File: src/rtl/mem_bus_pkg.sv
// mem_bus_pkg: shared definitions for the 6502-style single-port memory bus
// and the mem_copy_master bus initiator.
//   ADDR_W / DATA_W  default bus address and data widths
//   state_t          copy-engine sequencer states
//   RW_READ/RW_WRITE encodings of the bus rW line
package mem_bus_pkg;

    localparam int ADDR_W = 16;
    localparam int DATA_W = 8;

    localparam logic RW_READ  = 1'b1;
    localparam logic RW_WRITE = 1'b0;

    typedef enum logic [1:0] {
        IDLE,
        READ,
        WRITE,
        DONE
    } state_t;

endpackage

File: src/rtl/mem_copy_master.sv
// mem_copy_master: byte-serial memory copy engine for the single-port bus.
// On an accepted start it copies len bytes from src to dst using alternating
// READ and WRITE bus cycles, then pulses done for one cycle.
//
// Ports:
//   clk, rst            clock, asynchronous active-high reset
//   start               command strobe (sampled only in IDLE)
//   src, dst, len       command operands, captured on accepted start
//   fill, fill_value    fill-mode select and fill byte, captured on start
//   busy, done          status: busy while not IDLE, done is a 1-cycle pulse
//   mem_addr, mem_rW,
//   mem_wdata           bus outputs (decoded from state/registers only)
//   mem_rdata           bus read data, combinational in the same cycle
//
// Build option: define MEM_COPY_FILL_EN to enable fill mode, where READ
// cycles are skipped and every WRITE drives the captured fill byte. Without
// it the fill inputs are ignored and every command is a copy.
module mem_copy_master
    import mem_bus_pkg::*;
#(
    parameter int ADDR_W = mem_bus_pkg::ADDR_W,
    parameter int DATA_W = mem_bus_pkg::DATA_W,
    parameter int LEN_W  = 16
) (
    input  logic              clk,
    input  logic              rst,
    input  logic              start,
    input  logic [ADDR_W-1:0] src,
    input  logic [ADDR_W-1:0] dst,
    input  logic [LEN_W-1:0]  len,
    input  logic              fill,
    input  logic [DATA_W-1:0] fill_value,
    output logic              busy,
    output logic              done,
    output logic [ADDR_W-1:0] mem_addr,
    output logic              mem_rW,
    output logic [DATA_W-1:0] mem_wdata,
    input  logic [DATA_W-1:0] mem_rdata
);

    state_t            state, state_nxt;
    logic [ADDR_W-1:0] src_ptr, dst_ptr;
    logic [LEN_W-1:0]  remaining;
    logic [DATA_W-1:0] hold;
    logic              fill_mode;

`ifdef MEM_COPY_FILL_EN
    logic fill_mode_q;
    assign fill_mode = fill_mode_q;
`else
    // Fill inputs are part of the interface but have no effect in this build.
    logic unused_fill;
    assign unused_fill = ^{fill, fill_value};
    assign fill_mode   = 1'b0;
`endif

    always_ff @(posedge clk or posedge rst) begin
        if (rst) begin
            state     <= IDLE;
            src_ptr   <= '0;
            dst_ptr   <= '0;
            remaining <= '0;
            hold      <= '0;
`ifdef MEM_COPY_FILL_EN
            fill_mode_q <= 1'b0;
`endif
        end else begin
            state <= state_nxt;
            case (state)
                IDLE: if (start) begin
                    src_ptr   <= src;
                    dst_ptr   <= dst;
                    remaining <= len;
`ifdef MEM_COPY_FILL_EN
                    fill_mode_q <= fill;
                    // In fill mode the hold register simply carries the
                    // fill byte, so WRITE needs no extra data mux.
                    if (fill) hold <= fill_value;
`endif
                end
                READ:  hold <= mem_rdata;
                WRITE: begin
                    src_ptr   <= src_ptr + ADDR_W'(1);
                    dst_ptr   <= dst_ptr + ADDR_W'(1);
                    remaining <= remaining - LEN_W'(1);
                end
                default: ;
            endcase
        end
    end

    always_comb begin
        state_nxt = state;
        case (state)
            IDLE: if (start) begin
                if (len == '0)
                    state_nxt = DONE;
`ifdef MEM_COPY_FILL_EN
                else if (fill)
                    state_nxt = WRITE;
`endif
                else
                    state_nxt = READ;
            end
            READ:  state_nxt = WRITE;
            WRITE: begin
                if (remaining == LEN_W'(1)) state_nxt = DONE;
                else if (fill_mode)         state_nxt = WRITE;
                else                        state_nxt = READ;
            end
            DONE:    state_nxt = IDLE;
            default: state_nxt = IDLE;
        endcase
    end

    // Bus outputs depend only on registered state, never on start, so the
    // write strobe is low only while the state register holds WRITE (and the
    // async reset forces IDLE, keeping rW high during reset).
    always_comb begin
        busy      = (state != IDLE);
        done      = (state == DONE);
        mem_rW    = RW_READ;
        mem_addr  = '0;
        mem_wdata = '0;
        case (state)
            READ:  mem_addr = src_ptr;
            WRITE: begin
                mem_addr  = dst_ptr;
                mem_rW    = RW_WRITE;
                mem_wdata = hold;
            end
            default: ;
        endcase
    end

endmodule

File: config.mk
export PLATFORM = ihp-sg13g2
export DESIGN_NAME = mem_copy_master
export DESIGN_NICKNAME = d
export VERILOG_FILES = /design/src/rtl/mem_bus_pkg.sv /design/src/rtl/mem_copy_master.sv
export SDC_FILE = /design/constraint.sdc
export NUM_CORES = 1
export LEC_CHECK = 0
export BUFFER_PORTS_ARGS = -buffer_cell sg13g2_buf_1
export CORE_ASPECT_RATIO = 2
export CORE_MARGIN = 35
export CORE_UTILIZATION = 38
export CTS_CLUSTER_DIAMETER = 100
export CTS_CLUSTER_SIZE = 6
export DETAILED_ROUTE_END_ITERATION = 6
export PLACE_DENSITY = 0.67
export RECOVER_POWER = 100
export SLEW_MARGIN = 20
export SYNTH_ARGS = -nofsm -noshare
export SYNTH_HDL_FRONTEND = slang
export SYNTH_SLANG_ARGS = --single-unit
File: constraint.sdc
create_clock -name clk -period 1.5 [get_ports clk]
set_input_delay 0.15 -clock clk [delete_from_list [all_inputs] [get_ports clk]]
set_output_delay 0.15 -clock clk [all_outputs]
set_load 0.005 [all_outputs]
==> flow_summary.ini, run 1 <==
[floorplan]
num_rows = 49
dieArea_um2 = 42800
coreArea_um2 = 17500
num_io_pins = 95
start_util_pct = 39.0
die_x_um = 165
chipHeight_um = 260
well_tap_count = 0

[timing]
rsz0062_at_grt = false
slew-limit-headroom_pct = 85.2
worstMarginPinSlew_ns = 0.372
setup_viol = 0
timing.fmax_mhz = 728
period_needed_ns = 1.37
hold_violations = 0
finalSetupTns_ns = 0
final.period_utilization_pct = 91.6
finalClockSkew_ns = 0.00262
drv_fanout = 1
finalWorstSetupSlack_ns = 0.126
maxSlewViolCount = 0

[drt]
wl_mm = 19.6
wire_per_inst_um = 33.2
vias_per_cell = 6.99
firstDrtPassIters = 4
drc = 0
ant_nets = 0
num_vias = 4126
first_iter_violations = 415

[power]
powerDensity_nw_per_um2 = 1040
p_leak_nw = 618
p_sw_mw = 2.77
seq_power_share_pct = 42.2
p_total_mw = 8.58
power_frac_clock_pct = 25.8
combPwrFrac_pct = 32.0
max-vdd-ir-drop_v = 0.00838
switching_share_pct = 32.3
internal_power_mw = 5.81

[global_route]
grt_pass1_wl_mm = 28.7
grt_pass1_vias = 3858
grt_use_total_pct = 6.25
antenna_found_initial = 0
grt_overflow = 0
grt_max_degree = 17

[critical_path]
critPathMostFrequentCell = buf_1
path_cells = nor2b_2 -> buf_2 -> buf_1 -> a22oi_1 -> inv_1 -> buf_1
r2r_cells = 5
worstPathRequired_ns = 1.35
endpoint = mem_addr[3]
critPathKind = reg2out
cp-startpoint = state[1]$_DFFE_PP0P_
cp_slowest_cell = dfrbpq_2
crit_path_end_kind = primary output
slowest_delay_ns = 0.22
timing.rr.end = src_ptr[4]$_DFFE_PP0P_
ff2ff_setup_slack_ns = 0.13
cp_max_fo = 7
crit_path_start_kind = flip-flop
timing.rr.start = state[1]$_DFFE_PP0P_
arrival_ns = 1.22

[clock_network]
numCtsBuffers = 17
clkSinkCount = 58
hold_buffers = 0
cts_setup_buffers = 0
htree_num_levels = 4
worstSkewPairLatency_ns = 0.30
cts_tree = done
clk_pin_slew_ns = 0.03
clockBufferDepth = 2
root_buffer = buf_8
cts_resized = 4

[place]
dp_hpwl_mm = 16.1
routabilityCongestion = 0.558
post-place-ws_ns = 0.115
portBuffers = 85

[logic_synthesis]
syn-instance-count = 466
synthFlopType = dfrbpq_1
synth_top_area_cell = dfrbpq_1
yosys-top-cells-count = dfrbpq_1 (58), inv_1 (42), nor2_1 (42)
syn_area_per_cell_um2 = 14.7
ys_seq_area_share_pct = 41.6
syn_area_um2 = 6830
yosys_warnings = 1
synth_nets = 534
synth.top_cell.area_share_pct = 41.6
synth.most_common_cell = dfrbpq_1
synth_area_leaders = dfrbpq_1 (42%), a22oi_1 (5.1%), o21ai_1 (4.6%), nor2_1 (4.5%), inv_1 (3.3%)
synth_seq_cells = 58
ys_types = 34

[layout]
syn2layout_area_growth_pct = 20.6
fill_cells = 1093
diodes = 0
final_nets = 654
utilization_pct = 47.0
drive_above_1_share_pct = 5.76

[min_path]
hp-class = in2reg

[job]
max-cap-violations = 0

[run_status]
violations = fanout limit
status = finished, violations left
-- stage by stage --
| stage | std cells | hold WS [ns] | area [um2] |
|---|---|---|---|
| floorplan | 466 | 0.253 | 6830 |
| global placement | 567 | 0.292 | 7470 |
| detailed placement | 567 | 0.302 | 7470 |
| CTS | 590 | 0.0185 | 8260 |
| global route | 590 | 0.0225 | 8240 |
| finish | 590 | 0.0340 | 8240 |
-- layout make-up --
class | instances | area [um2] | area share (%)
multi-input combinational | 320 | 3290 | 39.9
timing repair buffer | 145 | 1090 | 13.2
inverter | 44 | 241 | 2.93
clock buffer | 17 | 749 | 9.09
sequential | 58 | 2840 | 34.5
clock inverter | 6 | 32.7 | 0.396
-- worst min-delay path by stage --
stage	to	cells past startpoint	from	slack, ns
after CTS	src_ptr[15]$_DFFE_PP0P_	3	src[15]	0.02
after global placement	remaining[13]$_DFFE_PP0P_	2	remaining[13]$_DFFE_PP0P_	0.29
after floorplan	src_ptr[1]$_DFFE_PP0P_	2	src[1]	0.25
after detailed placement	dst_ptr[15]$_DFFE_PP0P_	2	dst_ptr[15]$_DFFE_PP0P_	0.30
after global routing	src_ptr[15]$_DFFE_PP0P_	3	src[15]	0.02
final	src_ptr[15]$_DFFE_PP0P_	3	src[15]	0.03
-- critical path, delay by kind of cell (launching register included) --
family / cells / cell delay (ns)
buffers and inverters: 4 / 0.45
AND/OR/NAND/NOR: 1 / 0.12
flip-flops: 1 / 0.22
AO/OA/AOI/OAI: 1 / 0.14
-- kinds of logic after synthesis --
| group | Yosys count | synth area share, % |
|---|---|---|
| AO/OA/AOI/OAI | 114 | 17.6 |
| XOR/XNOR | 2 | 0.425 |
| flip-flops | 58 | 41.6 |
| AND/OR/NAND/NOR | 193 | 27.1 |
| buffers and inverters | 88 | 10.3 |
| multiplexers | 11 | 2.92 |
-- sequential cells by signal, summed over array words and instances (netlist names) --
signal and count:
src_ptr 16, remaining 16, state 2, hold 8, dst_ptr 16
-- layer usage --
metal   part of all wire (%)  vias to the layer above  routed length, um  track usage [%]
Metal1                     -                     1967                  -                -
Metal2                    52                     1950              10100             16.7
Metal3                    43                      209               8380             8.93
Metal4                   5.7                        0               1110           0.0204
Metal5                     0                        -                  0                0
-- power groups by stage --
stage	clock network, mW	logic, mW	registers, mW
2_1_floorplan	0	2.04	3.38
3_3_place_gp	0	2.65	3.59
3_5_place_dp	0	2.71	3.62
4_1_cts	2.24	2.74	3.61
5_1_grt	2.31	3.08	3.69
6_report	2.21	2.74	3.62
-- placed cells by master, fill, tap and decap left out --
| cell type | netlist | final |
|---|---|---|
| nor2_1 | 42 | 41 |
| nor2b_1 | 6 | 5 |
| inv_2 | 2 | 1 |
| a21oi_1 | 21 | 21 |
| dfrbpq_2 | 0 | 1 |
| and2_2 | 0 | 1 |
| or3_1 | 7 | 7 |
| mux2_1 | 11 | 11 |
| buf_1 | 24 | 137 |
| xor2_1 | 1 | 1 |
| nor4_1 | 20 | 20 |
| inv_1 | 42 | 49 |
| buf_2 | 11 | 6 |
| a21o_1 | 15 | 15 |
| or2_1 | 4 | 4 |
| and3_1 | 4 | 4 |
| and2_1 | 15 | 14 |
| nand4_1 | 12 | 12 |
| dfrbpq_1 | 58 | 57 |
| nand2b_1 | 6 | 6 |
| o21ai_1 | 35 | 35 |
| nor2_2 | 1 | 2 |
| buf_8 | 3 | 2 |
| or4_1 | 3 | 3 |
| a221oi_1 | 11 | 11 |
| nand2_1 | 13 | 13 |
| nor2b_2 | 0 | 1 |
| xnor2_1 | 1 | 1 |
| nand3b_1 | 4 | 4 |
| and4_1 | 4 | 4 |
| buf_16 | 1 | 16 |
| buf_4 | 5 | 1 |
| nand3_1 | 25 | 25 |
| nor3_1 | 23 | 24 |
| a22oi_1 | 32 | 32 |
| nor4_2 | 3 | 3 |
Note: power is estimated with default switching activity, not from simulation.
==> run 2, diff against run 1 <==
Settings changed: RECOVER_POWER 100 to 50.
==> run 2 against run 1 <==
  * The run still ends with fanout limit unresolved
  * Flip-flop and latch count stayed put
  * Via count hardly changed
  * Non-clock buffer count stayed put
  * Die area stayed put
  * Wire length hardly changed
  * Count of clock-buffer cells in the layout stayed put
  * Power is 0.11% higher
  * Clock skew hardly changed
  * Worst hold slack worse by 0.00081 ns
  * Critical path type is now reg2reg
  * Highest routed layer is now Metal5
==> flow_summary.ini, run 2 (synthesis results as in run 1) <==
[run_status]
status = finished, violations left
violations = fanout limit

[critical_path]
worstPathRequired_ns = 1.66
timing.rr.end = src_ptr[4]$_DFFE_PP0P_
ff2ff_setup_slack_ns = 0.13
cp_max_fo = 8
crit_path_end_kind = flip-flop
crit_path_start_kind = flip-flop
cp_slowest_cell = nand3b_1
path_cells = buf_1 -> nand3b_1 -> nor3_1 -> or2_1 -> a22oi_1
r2r_cells = 5
slowest_delay_ns = 0.29
critPathBufInv = 1
crit_family = simple AND/OR/NAND/NOR gates
arrival_ns = 1.54
critPathKind = reg2reg
timing.rr.start = state[1]$_DFFE_PP0P_

[layout]
layout_commonest_cell = buf_1
drive_above_1_share_pct = 6.10
largestRegisters = dst_ptr x16, remaining x16, src_ptr x16
diodes = 0
syn2layout_area_growth_pct = 20.7
utilization_pct = 47.1
final_cell_mix = buf_1 (136), dfrbpq_1 (57), inv_1 (49)
final_nets = 654

[power]
p_leak_nw = 617
combPwrFrac_pct = 32.0
max-vdd-ir-drop_v = 0.00856
powerDensity_nw_per_um2 = 1040
internal_power_mw = 5.81
seq_power_share_pct = 42.2
p_sw_mw = 2.77
switching_share_pct = 32.3
power_frac_clock_pct = 25.8
p_total_mw = 8.58

[clock_network]
hold_buffers = 0
clockBufferDepth = 2
cts_setup_buffers = 0
clkSinkCount = 58
worstSkewPairLatency_ns = 0.30
cts_tree = done
clk_pin_slew_ns = 0.03
numCtsBuffers = 17
root_buffer = buf_8
htree_num_levels = 4

[timing]
hold_violations = 0
maxSlewViolCount = 0
setup_viol = 0
period_needed_ns = 1.37
rsz0062_at_grt = false
timing.fmax_mhz = 728
final.period_utilization_pct = 91.5
worstMarginPinSlew_ns = 0.379
finalSetupTns_ns = 0
slew-limit-headroom_pct = 84.9
finalClockSkew_ns = 0.00267
drv_fanout = 1

[min_path]
hp-class = in2reg
holdPathStages = 3
holdPathEnd = src_ptr[15]$_DFFE_PP0P_
min_from = src[15]

[drt]
first_iter_violations = 401
vias_per_cell = 6.99
firstDrtPassIters = 4
drc = 0
wire_per_inst_um = 33.2
num_vias = 4125
wl_mm = 19.6
ant_nets = 0

[floorplan]
num_rows = 49
well_tap_count = 0
die_x_um = 165
coreArea_um2 = 17500
dieArea_um2 = 42800
start_util_pct = 39.0
num_io_pins = 95
chipHeight_um = 260

[place]
portBuffers = 85
routabilityCongestion = 0.558
dp_hpwl_mm = 16.1

[global_route]
grt_use_total_pct = 6.25
grt_pass1_wl_mm = 28.7
grt_overflow = 0
grt_pass1_vias = 3858
grt_max_degree = 17
antenna_found_initial = 0

[job]
max-cap-violations = 0
[run 2: cell types whose count changed in the layout (fill, tap and decap cells not counted)]
cell    before  now
buf_1      137  136
buf_2        6    7
nor3_1      24   23
nor3_2       0    1
[run 2: metrics by stage]
stage / area (um2) / cells / hold slack [ns] / worst slack, ns
2_1_floorplan: 6830 / 466 / 0.253 / 0.125
3_3_place_gp: 7470 / 567 / 0.292 / 0.159
3_5_place_dp: 7470 / 567 / 0.302 / 0.115
4_1_cts: 8260 / 590 / 0.0185 / 0.00214
5_1_grt: 8250 / 590 / 0.0225 / 0.0163
6_report: 8250 / 590 / 0.0331 / 0.127
[run 2: how the worst max path moves through the flow]
| stage | from | to | slack, ns | cells past startpoint |
|---|---|---|---|---|
| floorplan | rst | dst_ptr[0]$_DFFE_PP0P_ | 0.13 | 1 |
| global placement | state[1]$_DFFE_PP0P_ | remaining[11]$_DFFE_PP0P_ | 0.16 | 7 |
| detailed placement | state[1]$_DFFE_PP0P_ | remaining[10]$_DFFE_PP0P_ | 0.11 | 7 |
| CTS | state[1]$_DFFE_PP0P_ | mem_addr[3] | 0.002 | 6 |
| global route | state[0]$_DFFE_PP0P_ | done | 0.02 | 5 |
| finish | state[1]$_DFFE_PP0P_ | src_ptr[4]$_DFFE_PP0P_ | 0.13 | 5 |
[run 2: metal layers]
metal	global-route usage, %	wire length [um]	vias up
Metal3	8.93	8380	189
Metal2	16.7	10000	1969
Metal4	0.0204	1160	4
Metal1	-	-	1963
Metal5	0	39	-
[run 2: repair_timing]
| action | 4_1_cts | 5_1_grt |
|---|---|---|
| gates resized for setup | 4 | 7 |
| endpoints found under the hold margin | 0 | 0 |
| pin swaps | 0 | 0 |
| setup endpoints to repair | 10 | 22 |
[run 2: worst register-to-register path: stages, from the launching register on]
cell and delay [ns]:
dfrbpq_2 0.22, buf_1 0.20, nand3b_1 0.29, nor3_1 0.29
or2_1 0.17, a22oi_1 0.08
[run 2: final cells by class]
cell class	instances	area (um2)
inverter	44	241
timing repair buffer	145	1090
sequential	58	2840
clock inverter	6	32.7
clock buffer	17	749
fill	1093	9270
multi-input combinational	320	3290
[run 2: power groups by stage]
stage	sequential, mW	clock (mW)	combinational (mW)
3_5_place_dp	3.62	0	2.71
3_3_place_gp	3.59	0	2.65
5_1_grt	3.69	2.31	3.09
6_report	3.62	2.21	2.75
4_1_cts	3.61	2.24	2.74
2_1_floorplan	3.38	0	2.04
==> run 3, diff against run 2 <==
Settings changed: CELL_PAD_IN_SITES_DETAIL_PLACEMENT set to 0, CELL_PAD_IN_SITES_GLOBAL_PLACEMENT set to 2, CORE_UTILIZATION 38 to 31, CTS_CLUSTER_SIZE 6 to 7, PLACE_DENSITY 0.67 to 0.82.
==> run 3 against run 2 <==
  * The run still ends with fanout limit unresolved
  * Register-to-register slack better by 0.08 ns
  * Via count is 3.5% lower
  * Non-clock buffer count is 5 higher
  * Clock skew is 0.0054 ns higher
  * Flip-flop and latch count stayed put
  * Critical endpoint is now mem_addr[7]
  * Largest power group unchanged
==> flow_summary.ini, run 3 (synthesis results as in run 1) <==
[critical_path]
cp_max_fo = 8
crit_path_start_kind = flip-flop
timing.rr.start = state[1]$_DFFE_PP0P_
r2r_cells = 8
crit_path_end_kind = primary output
arrival_ns = 1.26
worstPathRequired_ns = 1.35
critPathKind = reg2out
timing.rr.end = src_ptr[6]$_DFFE_PP0P_
ff2ff_setup_slack_ns = 0.21

[floorplan]
num_io_pins = 95
well_tap_count = 0
dieArea_um2 = 49000
die_x_um = 175
coreArea_um2 = 21400
chipHeight_um = 280
start_util_pct = 32.0
num_rows = 54

[clock_network]
worstSkewPairLatency_ns = 0.29
numCtsBuffers = 17
root_buffer = buf_8
htree_num_levels = 4
clkSinkCount = 58
clk_pin_slew_ns = 0.03
clockBufferDepth = 2
hold_buffers = 0
cts_tree = done

[global_route]
grt_overflow = 0
grt_pass1_vias = 3897
grt_pass1_wl_mm = 29.8
grt_max_degree = 17
antenna_found_initial = 0
grt_use_total_pct = 5.57

[layout]
final_nets = 659
final_cell_mix = buf_1 (141), dfrbpq_1 (58), inv_1 (49)
layout_commonest_cell = buf_1
multiInputGateArea_um2 = 3290
largestRegisters = dst_ptr x16, remaining x16, src_ptr x16
fill_cells = 1428
syn2layout_area_growth_pct = 21.2
diodes = 0
drive_above_1_share_pct = 5.55
seqCellArea_um2 = 2840

[drt]
ant_nets = 0
firstDrtPassIters = 4
wl_mm = 20.2
wire_per_inst_um = 34.0
drc = 0
num_vias = 3980
vias_per_cell = 6.69
first_iter_violations = 266

[timing]
finalSetupTns_ns = 0
finalClockSkew_ns = 0.00811
setup_viol = 0
drv_fanout = 1
maxSlewViolCount = 0
hold_violations = 0
rsz0062_at_grt = true
period_needed_ns = 1.41
worstMarginPinSlew_ns = 0.305
slew-limit-headroom_pct = 87.8
timing.fmax_mhz = 707
final.period_utilization_pct = 94.2
finalWorstSetupSlack_ns = 0.0864

[power]
max-vdd-ir-drop_v = 0.0104
powerDensity_nw_per_um2 = 1040
p_leak_nw = 849

[run_status]
status = finished, violations left
violations = fanout limit

[place]
dp_hpwl_mm = 16.6
routabilityCongestion = 0.521
post-place-ws_ns = 0.208
portBuffers = 85

[min_path]
hp-class = in2reg
holdPathStages = 3
holdPathEnd = src_ptr[1]$_DFFE_PP0P_
min_from = src[1]

[job]
max-cap-violations = 0
## run 3: cell count changes in the layout (fill, tap and decap cells not counted)
cell,delta
buf_1,+5
and2_1,+1
and2_2,-1
dfrbpq_1,+1
dfrbpq_2,-1
nor2b_1,+1
nor2b_2,-1
## run 3: worst max-delay path by stage
stage	start	to	slack, ns	cells past startpoint
6_report	state[0]$_DFFE_PP0P_	mem_addr[7]	0.09	6
5_1_grt	state[0]$_DFFE_PP0P_	mem_addr[11]	-0.01	7
4_1_cts	state[0]$_DFFE_PP0P_	mem_addr[9]	0.02	7
3_5_place_dp	dst_ptr[1]$_DFFE_PP0P_	dst_ptr[15]$_DFFE_PP0P_	0.21	6
3_3_place_gp	dst_ptr[1]$_DFFE_PP0P_	dst_ptr[15]$_DFFE_PP0P_	0.24	6
2_1_floorplan	rst	dst_ptr[0]$_DFFE_PP0P_	0.13	1
## run 3: through the flow
stage | instances | utilization, % | hold slack (ns) | instance area, um2 | total power [mW]
after floorplan | 466 | - | 0.253 | 6830 | 5.42
after global placement | 572 | 35.2 | 0.285 | 7520 | 6.33
after detailed placement | 572 | 35.2 | 0.294 | 7520 | 6.42
after CTS | 595 | 38.9 | 0.0163 | 8310 | 8.66
after global routing | 595 | 38.8 | 0.0246 | 8280 | 9.12
final | 595 | 38.8 | 0.0408 | 8280 | 8.58
## run 3: layout make-up
class                      instances  share of cell area [%]
inverter                          44                    2.92
sequential                        58                    34.3
multi-input combinational        320                    39.7
clock buffer                      17                    9.05
clock inverter                     6                   0.395
timing repair buffer             150                    13.6
## run 3: critical path, cell delays in order (launching register included)
cell      delay (ns)
dfrbpq_1        0.23
nor2b_1         0.12
buf_2           0.14
buf_1           0.18
a22oi_1         0.16
inv_1           0.05
buf_1           0.09
## run 3: what timing repair did
item,CTS,global route
endpoints found under the hold margin,0,0
setup buffers,0,0
gates resized for setup,3,1
setup endpoints to repair,11,4
gates cloned,0,0
## run 3: metal layers
metal	vias to the layer above	GRT usage, %	routed length (um)
Metal5	-	0	9
Metal4	2	0	1120
Metal3	132	7.33	7870
Metal2	1878	15.9	11200
Metal1	1968	-	-
## run 3: power breakdown
group          internal [mW]  switching [mW]
registers               3.09           0.506
clock network           1.60           0.610
logic                   1.12            1.65
